File: src/rtl/rf_wport_arbiter.sv
// rf_wport_arbiter
//   Shares the single regfile write port between the WB stage and
//   long-latency (LL) results (mul/div, uncached load return). WB always
//   owns the port; LL writes are queued in an in-order FIFO and drained on
//   WB-idle cycles, or bypassed straight through when the FIFO is empty and
//   WB is idle. A full-word WB write kills queued entries for the same dest,
//   because the WB write is younger. busy_mask exports the live FIFO dests so
//   that ID can interlock on them.
//
//   Optional macro RF_ARB_STARVE_EN: after STARVE_LIMIT consecutive WB writes
//   with a non-empty FIFO, the head is forced out and wb_stall asks WB to hold.
//
// Ports
//   clk, resetn                   clock, async active-low reset
//   wb_we/wb_waddr/wb_wdata       WB write (wb_we==0 : no write)
//   ll_valid/ll_ready             LL handshake (ll_ready = !full)
//   ll_we/ll_waddr/ll_wdata       LL write payload
//   rf_we/rf_waddr/rf_wdata       regfile write port
//   busy_mask                     one bit per register with a live queued write
//   fifo_count                    occupied entries, including cancelled ones
//   wb_stall                      WB hold request (0 unless the macro is defined)
module rf_wport_arbiter #(
  parameter int DEPTH        = 4,
  parameter int STARVE_LIMIT = 8
) (
  input  logic                       clk,
  input  logic                       resetn,
  input  logic [3:0]                 wb_we,
  input  logic [4:0]                 wb_waddr,
  input  logic [31:0]                wb_wdata,
  input  logic                       ll_valid,
  output logic                       ll_ready,
  input  logic [3:0]                 ll_we,
  input  logic [4:0]                 ll_waddr,
  input  logic [31:0]                ll_wdata,
  output logic [3:0]                 rf_we,
  output logic [4:0]                 rf_waddr,
  output logic [31:0]                rf_wdata,
  output logic [31:0]                busy_mask,
  output logic [$clog2(DEPTH+1)-1:0] fifo_count,
  output logic                       wb_stall
);
  localparam int PW = $clog2(DEPTH);
  localparam int CW = $clog2(DEPTH+1);

  typedef struct packed {
    logic [3:0]  we;
    logic [4:0]  waddr;
    logic [31:0] wdata;
  } ll_ent_t;

  ll_ent_t          mem [DEPTH];
  logic [DEPTH-1:0] live;
  logic [PW-1:0]    head, tail;
  logic [CW-1:0]    count;

  logic empty, full, wb_req, force_pop, wb_win, pop, bypass, push, cancel;

  assign empty  = (count == '0);
  assign full   = (count == CW'(DEPTH));
  assign wb_req = (wb_we != 4'h0);

`ifdef RF_ARB_STARVE_EN
  localparam int SW = $clog2(STARVE_LIMIT+1);
  logic [SW-1:0] starve_cnt;

  assign force_pop = !empty && (starve_cnt == SW'(STARVE_LIMIT));

  // Counts WB cycles that keep a non-empty FIFO from draining; any pop or
  // an empty FIFO restarts the count.
  always_ff @(posedge clk or negedge resetn) begin
    if (!resetn)             starve_cnt <= '0;
    else if (empty || pop)   starve_cnt <= '0;
    else if (wb_req)         starve_cnt <= starve_cnt + SW'(1);
  end
`else
  logic unused_starve_cfg;
  assign unused_starve_cfg = ^STARVE_LIMIT;
  assign force_pop = 1'b0;
`endif

  assign wb_stall = force_pop;
  assign wb_win   = wb_req && !force_pop;
  assign pop      = !empty && !wb_win;
  assign bypass   = empty && !wb_req && ll_valid;
  // Readiness is judged on the current count only: a pop at full does not
  // make room for a same-cycle push.
  assign ll_ready = resetn && !full;
  // Zero-enable or $0 requests are accepted but never stored.
  assign push     = ll_valid && !full && !bypass &&
                    (ll_we != 4'h0) && (ll_waddr != 5'd0);
  // A stalled WB write is not landing this cycle, so it cancels nothing yet.
  assign cancel   = wb_win && (wb_we == 4'hF);

  always_comb begin
    rf_we    = 4'h0;
    rf_waddr = 5'd0;
    rf_wdata = 32'h0;
    if (resetn) begin
      if (wb_win) begin
        rf_we    = wb_we;
        rf_waddr = wb_waddr;
        rf_wdata = wb_wdata;
      end else if (pop) begin
        // A cancelled head still burns its slot, but writes nothing.
        if (live[head]) begin
          rf_we    = mem[head].we;
          rf_waddr = mem[head].waddr;
          rf_wdata = mem[head].wdata;
        end
      end else if (bypass) begin
        rf_we    = ll_we;
        rf_waddr = ll_waddr;
        rf_wdata = ll_wdata;
      end
    end
  end

  always_comb begin
    busy_mask = 32'h0;
    for (int i = 0; i < DEPTH; i++)
      if (live[i]) busy_mask = busy_mask | (32'h1 << mem[i].waddr);
    busy_mask[0] = 1'b0;
  end

  assign fifo_count = count;

  always_ff @(posedge clk) begin
    if (push) mem[tail] <= '{we: ll_we, waddr: ll_waddr, wdata: ll_wdata};
  end

  always_ff @(posedge clk or negedge resetn) begin
    if (!resetn) begin
      head  <= '0;
      tail  <= '0;
      count <= '0;
      live  <= '0;
    end else begin
      for (int i = 0; i < DEPTH; i++)
        if (cancel && live[i] && (mem[i].waddr == wb_waddr)) live[i] <= 1'b0;
      if (pop) begin
        live[head] <= 1'b0;
        head       <= head + PW'(1);
      end
      // Written last so a same-cycle cancel never hits the new entry.
      if (push) begin
        live[tail] <= 1'b1;
        tail       <= tail + PW'(1);
      end
      if (push && !pop)      count <= count + CW'(1);
      else if (pop && !push) count <= count - CW'(1);
    end
  end
endmodule
File: config.mk
export PLATFORM = asap7
export DESIGN_NAME = rf_wport_arbiter
export DESIGN_NICKNAME = d
export VERILOG_FILES = /design/src/rtl/rf_wport_arbiter.sv
export SDC_FILE = /design/constraint.sdc
export NUM_CORES = 1
export LEC_CHECK = 0
export ABC_AREA = 1
export ABC_CLOCK_PERIOD_IN_PS = 800
export BUFFER_PORTS_ARGS = -buffer_cell BUFx2_ASAP7_75t_R
export CAP_MARGIN = 15
export CORE_MARGIN = 1
export CORE_UTILIZATION = 60
export CORNER = TC
export CTS_CLUSTER_DIAMETER = 50
export DETAILED_ROUTE_END_ITERATION = 8
export HOLD_SLACK_MARGIN = 3.0
export PLACE_DENSITY = 0.84
export REMOVE_ABC_BUFFERS = 1
export SLEW_MARGIN = 10
export SYNTH_ARGS = -nofsm -noshare
export SYNTH_HDL_FRONTEND = slang
export SYNTH_SLANG_ARGS = --single-unit
File: constraint.sdc
# times in ps, capacitances in fF
create_clock -name clk -period 800 [get_ports clk]
set_clock_uncertainty 20 [all_clocks]
set_input_delay 80 -clock clk [delete_from_list [all_inputs] [get_ports clk]]
set_output_delay 80 -clock clk [all_outputs]
set_load 3 [all_outputs]
# == Word level (Yosys, flattened, before mapping) ==
# Memories as Yosys holds them, arrays and structs flattened.
# Cells that the tools add are included.
# totals
reg_bits,11
mem_bits_rw,164
memories,1
wordCells,96
# memory_table
name,depth,width,read_ports,rd_clocked_by_memory_dff,wr,line_no,rtl
mem,4,41,5,0,1,52,ll_ent_t mem [DEPTH];
# op_classes
mux,35
reduce_logical,32
n_addsub,4
shifts,4
n_lt_le_gt_ge,4
n_eq_ne,6
bitwise,6
# ops
operator,count
$mux W32,9
$shl A1 B5 Y32 const A,4
$or A32 B32 Y32,3
$mux W4,7
$mux W5,5
$logic_and A1 B1 Y1,21
$eq A5 B5 Y1,4
$mux W1,9
$reduce_bool A4 Y1,2
$logic_not A1 Y1,6
$lt A2 B3 Y1 const B,2
$mux W3,2
$reduce_bool A5 Y1,1
$add A2 B1 Y2 const B,2
$and A4 B4 Y4,1
$demux W1 S2,2
$eq A4 B4 Y1 const B,1
$ge A2 B1 Y1 const B,2
$not A4 Y4,1
$or A4 B4 Y4,1
$add A3 B1 Y3 const B,1
$eq A3 B3 Y1 const B,1
$logic_not A3 Y1,1
$sub A3 B1 Y3 const B,1
other kinds (2),2

# == Logic depth before layout (Yosys ltp) ==
# Gate-level depths: netlist of the first run.
# depth
depth_word,12
depth_mapped,10
ltp_nobuf,9

# == Worst setup path after synthesis of the first run ==
# Ideal clock, no wire load.
# synth_path
kind,input-to-output
startpoint,input wb_we[1]
endpoint,output rf_waddr[0]
cell_stages,9
n_path_buf,2
t_required_ps,700.0
t_arrival_ps,277.0
setup_slack_ps,423.0
cell_sequence,NOR2x1 -> NAND2x1 -> INVx2 -> NAND3x2 -> INVx1 -> BUFx3 -> BUFx3 -> AOI22x1 -> AOI21x1
# synth_between
elab_chain_len,8
# synth_lines
item,line_no,rtl
start: declaration,28,"input logic [3:0] wb_we,"
$reduce_bool A4 Y1 (*),61,assign wb_req = (wb_we != 4'h0);
$logic_not A1 Y1,"84, 85",
$logic_and A1 B1 Y1 (2 in series),85,assign bypass = empty && !wb_req && ll_valid;
$mux W5,111,end else if (bypass) begin
$mux W5,104,end else if (pop) begin
$mux W5 (*),100,if (wb_win) begin
$mux W5 (*),99,if (resetn) begin
end: declaration,37,"output logic [4:0] rf_waddr,"
# Every way passes the cells marked *; elsewhere a longest branch is shown, timed or not.

# == Final worst setup path of the first run ==
# layout_path
startpoint,register head[0]
endpoint,output rf_wdata[1]
# layout_between
elab_chain_len,6
# layout_lines
item,line_no,rtl
start: declaration,54,"logic [PW-1:0] head, tail;"
start signal: assignment,143,head <= head + PW'(1);
$bmux W1 S2,106,if (live[head]) begin
$mux W1 (not written as such),106,
$mux W32 (*),106,
$mux W32 (*),104,
$mux W32 (*),100,
$mux W32 (*),99,
end: declaration,38,"output logic [31:0] rf_wdata,"
# Every way passes the cells marked *; elsewhere a longest branch is shown, timed or not. The select of a mux whose other input is x is not followed.

==> key figures, run 1 <==
Job
  – Max cap viols: 0

Global routing
  – Global-route wire length before repair: 6153 um
  – Largest net degree at the start of global routing: 129
  – Vias in the first global route: ~13000
  – Grt total ovfl: 0
  – GRT Total Usage: 13.44%

Cells and area
  – Post-Layout Cell Count: 1636
  – Commonest non-fill, non-tap cell in the layout: AO21x1
  – Final core utilization: 65.96%
  – Fill cells: roughly 1400
  – Final net count: roughly 1600
  – Commonest cells after routing, fill and taps aside: AO21x1 (250), BUFx2 (201), NAND2x1 (180)
  – Fraction of layout instances using a drive strength above 1: between 20 and 25%
  – Design Area, Final: 180.7 um2
  – N_diodes: 0
  – P&R area growth vs syn: 8.198%

Route
  – Via density: approximately 8.5
  – DRT Pass-1 Iters: 4
  – DR DRC count: 0
  – M4 WL: 578 um
  – M3 wire len: 1970 um
  – Via count: 13920
  – 1st-iter DRT viols: 440
  – Routed WL: 3978 um
  – Routed Antenna Nets: 0
  – Wire length per cell: between 2 and 2.5 um
  – M2 Wirelength: between 1000 and 1500 um

Yosys
  – Netlist cell types: 38
  – Sequential area share after synthesis: between 30% and 40%
  – Synthesis warning total: 1
  – Post-synthesis register bit count: around 180
  – Mapped Area: 167.0 um2
  – Compound-gate portion of the synthesized area: 27.56%
  – Largest family of logic cells by synthesized area: simple AND/OR/NAND/NOR gates
  – Mean Syn Cell Area: 0.1197 um2
  – Simple-gate area share of the yosys netlist: a little under a third
  – Adder-cell share of the synthesized area: 0%
  – Cell count after synthesis: approximately 1400
  – Post-synthesis xor/xnor area fraction: ~1.3%
  – Ys async rst share: 6.286%
  – Most used DFF post-synth: DFFHQNx1

Clocking
  – Post-CTS Resized: 0
  – Post-CTS setup buffers: 0
  – CTS H-tree depth: 4
  – Clk pin slew, worst setup/hold paths: 19 ps
  – Hold_buf cts: 37
  – Total CTS buffers: 17
  – TritonCTS clock tree: done
  – Clock sinks: about 180
  – Max clock buf depth: 2
  – Clock Latency Late Sink: about 85 ps
  – Root buffer cell: BUFx4

Floorplan
  – DIE AREA: 349.1 um2
  – Core Region: 273.9 um2
  – Num ports: 163
  – Die Wd: 18.68 um
  – Row count: 61
  – Initial Util: 60.96%
  – Height of the die: 18.68 um

Timing
  – # setup viols final: 0
  – Final Hold Fails: 0
  – RSZ-0062 raised after global routing: false
  – Slew margin rel.: 15.25%
  – Final WS setup: 205.3 ps
  – Min cycle time layout: roughly 590 ps
  – FMAX: 1682 MHz
  – Period utilization: 74.33%
  – Fin. max-slew vios: 0
  – Worst-margin pin slew: approximately 270 ps

Status
  – Status: complete, no violations

Placement
  – I/O Buffers: 160
  – DP Cell Count: 1565
  – Post-DP HPWL: around 2500 um
  – DP Worst Slack: 232.0 ps
  – Placer Congestion: 0.6027
  – Placed standard-cell area: 172.5 um2

Power
  – Worst IR drop on VDD: approximately 5 mV
  – Power Density: 9506 nW/um2
  – Static Leakage: 144.2 nW

Critical path
  – Critical Path End Type: output port
  – Arr. time, crit path: 495 ps
  – Type of the worst setup path: reg2out
  – Critical path launch point type: register
  – CP max FO: 41
  – Worst Path Required: 700 ps

Min path
  – Min-delay worst type: in2reg
==> layer usage <==
metal	vias to the layer above	global-route usage [%]	share of wire, %
M3	1263	27.93	50
M1	5161	-	-
M2	7290	30.05	32
M6	2	0	0
M4	196	4.032	15
M5	4	3.429	3.6
M7	-	0.06517	0.025
==> worst paths after layout <==
check	from	endpoint	slack (ps)	depth (start not counted)
hold / removal	ll_waddr[2]	mem[2][34]	8	3
setup / recovery	head[0]	rf_wdata[1]	205	8
setup reg to reg	tail[0]	mem[0][40]	377	5
max in group asynchronous	resetn	tail[1]	718	3
min in group asynchronous	resetn	fifo_count[0]	14	3
hold reg to reg	mem[2][18]	mem[2][18]	31	1
==> cell usage after synthesis (2+ instances only) <==
| cell type | count | area share, % |
|---|---|---|
| BUFx4f | 3 | 0.21 |
| NOR2x2 | 2 | 0.17 |
| AOI21x1 | 44 | 3.1 |
| INVx1 | 88 | 2.3 |
| BUFx2 | 101 | 4.4 |
| NAND2x2 | 3 | 0.26 |
| OAI22x1 | 2 | 0.17 |
| DFFHQNx1 | 164 | 29 |
| XNOR2x2 | 3 | 0.29 |
| BUFx3 | 22 | 1.2 |
| AND2x2 | 7 | 0.37 |
| AND5x1 | 81 | 5.7 |
| AO22x1 | 4 | 0.31 |
| OA21x2 | 5 | 0.31 |
| OR4x1 | 32 | 2.0 |
| OAI21x1 | 50 | 3.5 |
| OA22x2 | 36 | 3.1 |
| NAND2x1 | 180 | 9.4 |
| OR3x1 | 145 | 7.6 |
| AND3x1 | 7 | 0.37 |
| AOI22x1 | 43 | 3.8 |
| DFFASRHQNx1 | 11 | 2.5 |
| BUFx6f | 9 | 0.79 |
| NAND3x1 | 4 | 0.38 |
| AO21x1 | 250 | 13 |
| AND4x1 | 5 | 0.31 |
| NOR2x1 | 66 | 3.5 |
| BUFx12f | 3 | 0.47 |
| INVx2 | 6 | 0.21 |
| XOR2x2 | 11 | 1.1 |
==> power breakdown <==
group,switching [W],total [W],internal (W),leakage (nW)
combinational,0.000508,0.000858,0.000350,97.1
clock,0.000102,0.000217,0.000115,7.35
sequential,0.000137,0.000643,0.000506,39.7
==> sequential cells by signal, summed over array words and instances (netlist names) <==
name	flops
tail	2
mem	164
live	4
fifo_count	3
head	2
==> critical path, cell delays in order, from the launching register on <==
cell and delay, ps:
DFFASRHQNx1 112, NOR2x1 76, AOI22x1 31, OAI21x1 18, NAND2x1 13, BUFx3 59
AO21x1 35, AOI21x1 11, BUFx2 31
==> stage by stage <==
stage | power, W | hold slack [ps] | TNS [ps]
5_1_grt | 0.001762 | 6.044 | 0
6_report | 0.001718 | 7.807 | 0
2_1_floorplan | 0.001319 | 29.61 | -12668
3_5_place_dp | 0.001491 | 31.23 | 0
4_1_cts | 0.001702 | 3.266 | 0
3_3_place_gp | 0.001483 | 30.60 | 0
==> final cells by class <==
class | instances | area [um2] | area share (%)
clock buffer | 21 | 4.199 | 2.324
timing repair buffer | 215 | 16.01 | 8.860
clock inverter | 10 | 1.123 | 0.6213
tap | 122 | 3.558 | 1.969
multi-input combinational | 986 | 98.98 | 54.78
sequential | 175 | 51.99 | 28.77
tie | 13 | 0.5686 | 0.3147
inverter | 94 | 4.257 | 2.356
==> cell families (layout without fill, tap and decap cells) <==
| family | count (synthesis) | count (layout) |
|---|---|---|
| AOI/OAI and AO/OA | 436 | 436 |
| xor gates and xnor gates | 14 | 14 |
| buffers and inverters | 232 | 340 |
| DFF | 175 | 175 |
| other | 2 | 13 |
| and+or+nand+nor | 536 | 536 |
No activity file was read; power rests on OpenSTA's default activity.
==> run 2: changes to the inputs <==
--- a/config.mk
+++ b/config.mk
@@ -6,16 +6,16 @@
 export NUM_CORES = 1
 export LEC_CHECK = 0
 export ABC_AREA = 1
-export ABC_CLOCK_PERIOD_IN_PS = 800
+export ABC_CLOCK_PERIOD_IN_PS = 520
 export BUFFER_PORTS_ARGS = -buffer_cell BUFx2_ASAP7_75t_R
 export CAP_MARGIN = 15
 export CORE_MARGIN = 1
-export CORE_UTILIZATION = 60
+export CORE_UTILIZATION = 54
 export CORNER = TC
 export CTS_CLUSTER_DIAMETER = 50
 export DETAILED_ROUTE_END_ITERATION = 8
 export HOLD_SLACK_MARGIN = 3.0
-export PLACE_DENSITY = 0.84
+export PLACE_DENSITY = 0.79
 export REMOVE_ABC_BUFFERS = 1
 export SLEW_MARGIN = 10
 export SYNTH_ARGS = -nofsm -noshare
==> constraint.sdc (replaced) <==
# times in ps, capacitances in fF
create_clock -name clk -period 520 [get_ports clk]
set_clock_uncertainty 20 [all_clocks]
set_input_delay 52 -clock clk [delete_from_list [all_inputs] [get_ports clk]]
set_output_delay 52 -clock clk [all_outputs]
set_load 3 [all_outputs]
==> run 2 against run 1 <==
  * Design area grew 4.6%
  * Register-to-register slack worse by 260 ps
  * Non-clock buffer count is 72 higher
  * First-iteration DRC count fell by 3.2%
  * Power is 59% higher
  * Die area increased by 9.9%
  * Largest power group unchanged
==> key figures, run 2 (synthesis results as in run 1) <==
Placement
  – Post-DP HPWL: 2615 um (+2.6%)
  – Placer Congestion: 0.6055 (+0.46%)
  – I/O Buffers: 160 (unchanged)

Job
  – Max cap viols: 0 (unchanged)

Cells and area
  – Multi-input logic area: 99.04 um2 (about the same)
  – Final net count: 1659 (+4.5%)
  – Commonest non-fill, non-tap cell in the layout: BUFx2
  – Fill cells: 1549 (+9.2%)
  – Commonest cells after routing, fill and taps aside: BUFx2 (264), AO21x1 (250), NAND2x1 (179)
  – Fraction of layout instances using a drive strength above 1: 25.14% (+3.7 points)
  – Flip-flop and latch area: 51.99 um2 (unchanged)
  – N_diodes: 0 (unchanged)
  – P&R area growth vs syn: 13.15%
  – Final core utilization: 62.31% (-3.7 points)
  – Biggest register: mem
  – Max reg flops: 164 (unchanged)

Route
  – Via density: 8.117 (-4.6%)
  – Wire length per cell: 2.346 um (-3.5%)
  – M4 WL: 586 um (+1.4%)
  – M3 wire len: 1962 um (-0.41%)
  – Routed Antenna Nets: 0 (unchanged)
  – M2 Wirelength: 1333 um (+4.1%)
  – 1st-iter DRT viols: 426 (-3.2%)
  – Routed WL: 4023 um (+1.1%)
  – Via count: 13920 (+0.036%)
  – DRT Pass-1 Iters: 5 (+1)
  – DR DRC count: 0 (unchanged)

Status
  – Status: complete, no violations

Clocking
  – Clock Latency Late Sink: 87 ps (+2 ps)
  – Max clock buf depth: 2 (unchanged)
  – TritonCTS clock tree: done
  – Clock sinks: 175 (unchanged)
  – Total CTS buffers: 17 (unchanged)
  – CTS H-tree depth: 4 (unchanged)
  – Root buffer cell: BUFx4
  – Clk pin slew, worst setup/hold paths: 19 ps (about the same)

Critical path
  – Reg2reg setup slack: 118 ps (-259 ps)
  – Critical path launch point type: register
  – Slowest CP cell: DFFASRHQNx1
  – Largest stage delay, worst path: 84 ps (-29 ps)
  – R2R Path End: mem[0][14]
  – CP max FO: 28 (-32%)
  – Crit path buf inv count: 2 (unchanged)
  – Arr. time, crit path: 429 ps (-65 ps)
  – R2r startpoint: fifo_count[2]
  – Worst Path Required: 448 ps (-252 ps)
  – Type of the worst setup path: reg2out
  – Stages on the worst setup path: 8 (unchanged)
  – R2R cell count: 6 (+1)
  – Worst path cell trace: NOR2x1, AOI22x1, OAI21x1, NAND2x2, BUFx6f, AO21x1, AOI21x1, BUFx2
  – Critical Path End Type: output port
  – CP top delay family: simple AND/OR/NAND/NOR gates

Power
  – Static Leakage: 153.5 nW (+6.4%)
  – Total power: 0.002734 W (+59%)
  – Power Density: 14470 nW/um2 (+52%)
  – Worst IR drop on VDD: 7.840 mV (+61%)

Timing
  – Slew margin rel.: 21.43% (+6.2 points)
  – Worst hold slack: 4.124 ps (-3.683 ps)
  – Min cycle time layout: 501.5 ps
  – Fin. max-slew vios: 0 (unchanged)
  – RSZ-0062 raised after global routing: false
  – Final Hold Fails: 0 (unchanged)
  – Period utilization: 96.44%
  – FMAX: 1994 MHz
  – # setup viols final: 0 (unchanged)
  – Fin Setup TNS: 0 ps (unchanged)
  – Worst-margin pin slew: 251.4 ps (-19.76 ps)

Min path
  – Hold_sp: ll_wdata[28]
  – Min-delay worst type: in2reg
  – Hold worst-path end: mem[2][28]
  – Hold path cells: 5 (+2)

Floorplan
  – Row count: 64 (+4.9%)
  – Die Wd: 19.59 um (+4.8%)
  – Initial Util: 55.07% (-5.9 points)
  – Height of the die: 19.59 um (+4.8%)
  – Num ports: 163 (unchanged)
  – DIE AREA: 383.6 um2 (+9.9%)
  – Core Region: 303.3 um2 (+11%)

Global routing
  – GRT Total Usage: 12.35% (-1.1 points)
  – Grt total ovfl: 0 (unchanged)
  – Vias in the first global route: 12550 (-0.61%)
  – Largest net degree at the start of global routing: 127 (-1.6%)
  – Global-route wire length before repair: 6252 um (+1.6%)
[run 2: cell types whose count changed in the layout (fill, tap and decap cells not counted), sizes merged]
| cell | previous run | this run |
|---|---|---|
| CKINVDC | 1 | 5 |
| INV | 103 | 98 |
| BUF | 236 | 310 |
[run 2: area by class of cell]
type	instances	area share [%]
clock inverters	9	1.119
clock buffers	23	2.978
well taps	128	1.975
tie cells	13	0.3009
flip-flops and latches	175	27.52
inverters	94	2.253
multi-input cells	986	52.42
repair buffers	287	11.44
[run 2: worst max-delay path by stage]
stage                        start           to  slack, ps
after floorplan           wb_we[1]    mem[2][0]       -476
after global placement     head[1]  rf_waddr[4]         97
after detailed placement   head[1]  rf_waddr[4]         92
after CTS                  head[1]  rf_waddr[4]          1
after global routing       head[1]  rf_waddr[4]          1
final                      head[1]  rf_waddr[4]         19
[run 2: what timing repair did]
action / 4_1_cts / 5_1_grt
hold buffers: 94 / 9
setup buffers: 0 / 0
hold endpoints to repair: 176 / 11
gates resized for setup: 0 / 1
endpoints found under the setup margin: 0 / 28
[run 2: worst min-delay path, cell delays in order]
cell and delay [ps]:
BUFx2 15, BUFx2 20, BUFx2 19, NAND2x1 12
OAI21x1 8
[run 2: per-stage QoR]
stage / setup WS, ps / cell area, um2 / cells
floorplan: -476.3 / 155.7 / 1268
global placement: 96.71 / 173.6 / 1580
detailed placement: 91.71 / 173.6 / 1580
CTS: 1.204 / 188.2 / 1706
global route: 1.418 / 189.0 / 1715
finish: 18.53 / 189.0 / 1715
[run 2: report_power, final]
part | switching [W] | internal [W] | total, W
Clock | 0.000172 | 0.000245 | 0.000417
Sequential | 0.000190 | 0.000777 | 0.000967
Combinational | 0.000799 | 0.000550 | 0.00135
[run 2: layer usage]
metal  track usage [%]  share of wire, %  vias to the layer above
M7                   0                 0                        -
M6                   0             0.025                        0
M5               3.092               3.5                        4
M4               3.773                15                      157
M3               25.55                49                     1213
M2               27.52                33                     7241
M1                   -                 -                     5306
==> run 3: changes to the inputs <==
--- a/config.mk
+++ b/config.mk
@@ -7,16 +7,17 @@
 export LEC_CHECK = 0
 export ABC_AREA = 1
 export ABC_CLOCK_PERIOD_IN_PS = 520
-export BUFFER_PORTS_ARGS = -buffer_cell BUFx2_ASAP7_75t_R
 export CAP_MARGIN = 15
 export CORE_MARGIN = 1
-export CORE_UTILIZATION = 54
+export CORE_UTILIZATION = 58
 export CORNER = TC
 export CTS_CLUSTER_DIAMETER = 50
 export DETAILED_ROUTE_END_ITERATION = 8
+export DONT_BUFFER_PORTS = 1
 export HOLD_SLACK_MARGIN = 3.0
 export PLACE_DENSITY = 0.79
 export REMOVE_ABC_BUFFERS = 1
+export SKIP_CTS_REPAIR_TIMING = 1
 export SLEW_MARGIN = 10
 export SYNTH_ARGS = -nofsm -noshare
 export SYNTH_HDL_FRONTEND = slang
==> run 3 against run 2 <==
  * Hold slack worse by 1.1 ps
  * Via count down 0.50%
  * Clock-buffer cell count up 2
  * Utilization up 2.0 points
  * Flip-flop and latch count unchanged
  * Power down 1.3%
==> key figures, run 3 (synthesis results as in run 1) <==
Floorplan
  – Die Wd: 18.97 um (-3.2%)
  – Height of the die: 18.97 um (-3.2%)
  – Num ports: 163 (unchanged)
  – Core Region: 282.9 um2 (-6.7%)
  – Row count: 62 (-3.1%)
  – Initial Util: 59.02% (+4.0 points)
  – DIE AREA: 359.8 um2 (-6.2%)

Clocking
  – Clock Latency Late Sink: 86 ps (about the same)
  – Total CTS buffers: 17 (unchanged)
  – Root buffer cell: BUFx4
  – CTS H-tree depth: 4 (unchanged)
  – Max clock buf depth: 2 (unchanged)
  – TritonCTS clock tree: done
  – Clock sinks: 175 (unchanged)
  – Clk pin slew, worst setup/hold paths: 18 ps (about the same)

Job
  – Max cap viols: 0 (unchanged)

Timing
  – # setup viols final: 0 (unchanged)
  – Period utilization: 95.17% (-1.3 points)
  – RSZ-0062 raised after global routing: false
  – Min cycle time layout: 494.9 ps (-6.572 ps)
  – Slew margin rel.: 19.86% (-1.6 points)
  – Final WS setup: 25.10 ps (+6.572 ps)
  – FMAX: 2021 MHz (+1.3%)
  – Worst-margin pin slew: 256.5 ps (+5.028 ps)
  – Fin. max-slew vios: 0 (unchanged)
  – Final Hold Fails: 0 (unchanged)

Cells and area
  – Post-Layout Cell Count: 1644 (-4.1%)
  – N_diodes: 0 (unchanged)
  – Commonest cells after routing, fill and taps aside: AO21x1 (250), BUFx2 (199), NAND2x1 (180)
  – Design Area, Final: 182.0 um2 (-3.7%)
  – Max reg flops: 164 (unchanged)
  – Commonest non-fill, non-tap cell in the layout: AO21x1
  – P&R area growth vs syn: 9.001%
  – Final net count: 1592 (-4.0%)
  – Biggest register: mem
  – Fraction of layout instances using a drive strength above 1: 21.84% (-3.3 points)

Placement
  – Placed standard-cell area: 161.7 um2 (-6.9%)
  – Post-DP HPWL: 2498 um (-4.5%)
  – Placer Congestion: 0.5657 (-6.6%)
  – I/O Buffers: 0 (-100%)
  – DP Worst Slack: 124.3 ps (+32.63 ps)
  – DP Cell Count: 1415 (-10%)

Critical path
  – Worst Path Required: 448 ps (about the same)
  – Critical path launch point type: register
  – Arr. time, crit path: 423 ps (-7 ps)
  – Crit path buf inv count: 1 (-1)
  – Critical Path End Type: output port
  – CP top delay family: compound AO/OA/AOI/OAI gates
  – Type of the worst setup path: reg2out
  – Largest stage delay, worst path: 88 ps (+4 ps)
  – Worst path cell trace: NOR2x1, INVx2, OA22x2, AO21x1, AOI21x1
  – Slowest CP cell: DFFASRHQNx1
  – CP max FO: 37 (+32%)

Global routing
  – Vias in the first global route: 11220 (-11%)
  – Global-route wire length before repair: 5908 um (-5.5%)
  – Grt total ovfl: 0 (unchanged)
  – GRT Total Usage: 12.53% (+0.18 points)
  – Largest net degree at the start of global routing: 99 (-22%)

Route
  – 1st-iter DRT viols: 399 (-6.3%)
  – Wire length per cell: 2.526 um (+7.7%)
  – DRT Pass-1 Iters: 4 (-1)
  – M3 wire len: 2017 um (+2.8%)
  – M4 WL: 666 um (+14%)
  – Via count: 13850 (-0.50%)
  – Via density: 8.425 (+3.8%)
  – M2 Wirelength: 1343 um (+0.75%)
  – Routed Antenna Nets: 0 (unchanged)
  – DR DRC count: 0 (unchanged)
  – Routed WL: 4153 um (+3.2%)

Min path
  – Min-delay worst type: in2reg

Power
  – Static Leakage: 147.1 nW (-4.1%)
  – Power Density: 14820 nW/um2 (+2.4%)
  – Worst IR drop on VDD: 6.304 mV (-20%)

Status
  – Status: complete, no violations
==> run 3: routing by layer <==
layer / part of all wire [%] / up-vias / global-route usage, %
M1: - / 5172 / -
M6: 0.024 / 8 / 0
M5: 2.7 / 9 / 3.236
M7: 0.29 / - / 0
M2: 32 / 7167 / 28.80
M4: 16 / 145 / 4.654
M3: 49 / 1350 / 24.52
==> run 3: cell type report <==
class	count	area (um2)
sequential	175	51.99
clock buffer	25	4.797
tie	13	0.5686
tap	124	3.616
timing repair buffer	220	16.66
clock inverter	7	1.137
multi-input combinational	986	98.98
inverter	94	4.272
fill	1414	100.9
==> run 3: report_power, final <==
group	total, W	switching [W]	internal (W)
clock	0.000354	0.000158	0.000196
sequential	0.000974	0.000196	0.000778
combinational	0.00137	0.000807	0.000562
total	0.00270	0.00116	0.00154
==> run 3: through the flow <==
stage          TNS [ps]  hold WS [ps]  utilization [%]  power, W
2_1_floorplan    -59198         10.84                -  0.002030
3_3_place_gp          0         11.07            57.16  0.002221
3_5_place_dp          0         11.03            57.16  0.002235
4_1_cts               0        -80.86            59.26  0.002578
5_1_grt               0         2.977            64.34  0.002767
6_report              0         3.044            64.34  0.002697
==> run 3: final timing paths <==
kind / startpoint / end / slack [ps] / depth (start not counted)
max in group asynchronous: resetn / tail[0] / 444 / 5
max: head[1] / rf_wdata[8] / 25 / 5
min in group asynchronous: resetn / fifo_count[1] / 6 / 5
max reg2reg: fifo_count[2] / mem[2][26] / 117 / 11
min reg2reg: mem[1][20] / mem[1][20] / 42 / 2
min: ll_wdata[9] / mem[1][9] / 3 / 5
==> run 3: worst min-delay path, cell delays in order <==
cell     delay [ps]
BUFx2            15
BUFx2            19
INVx1            11
OR3x1            17
NAND2x1           8
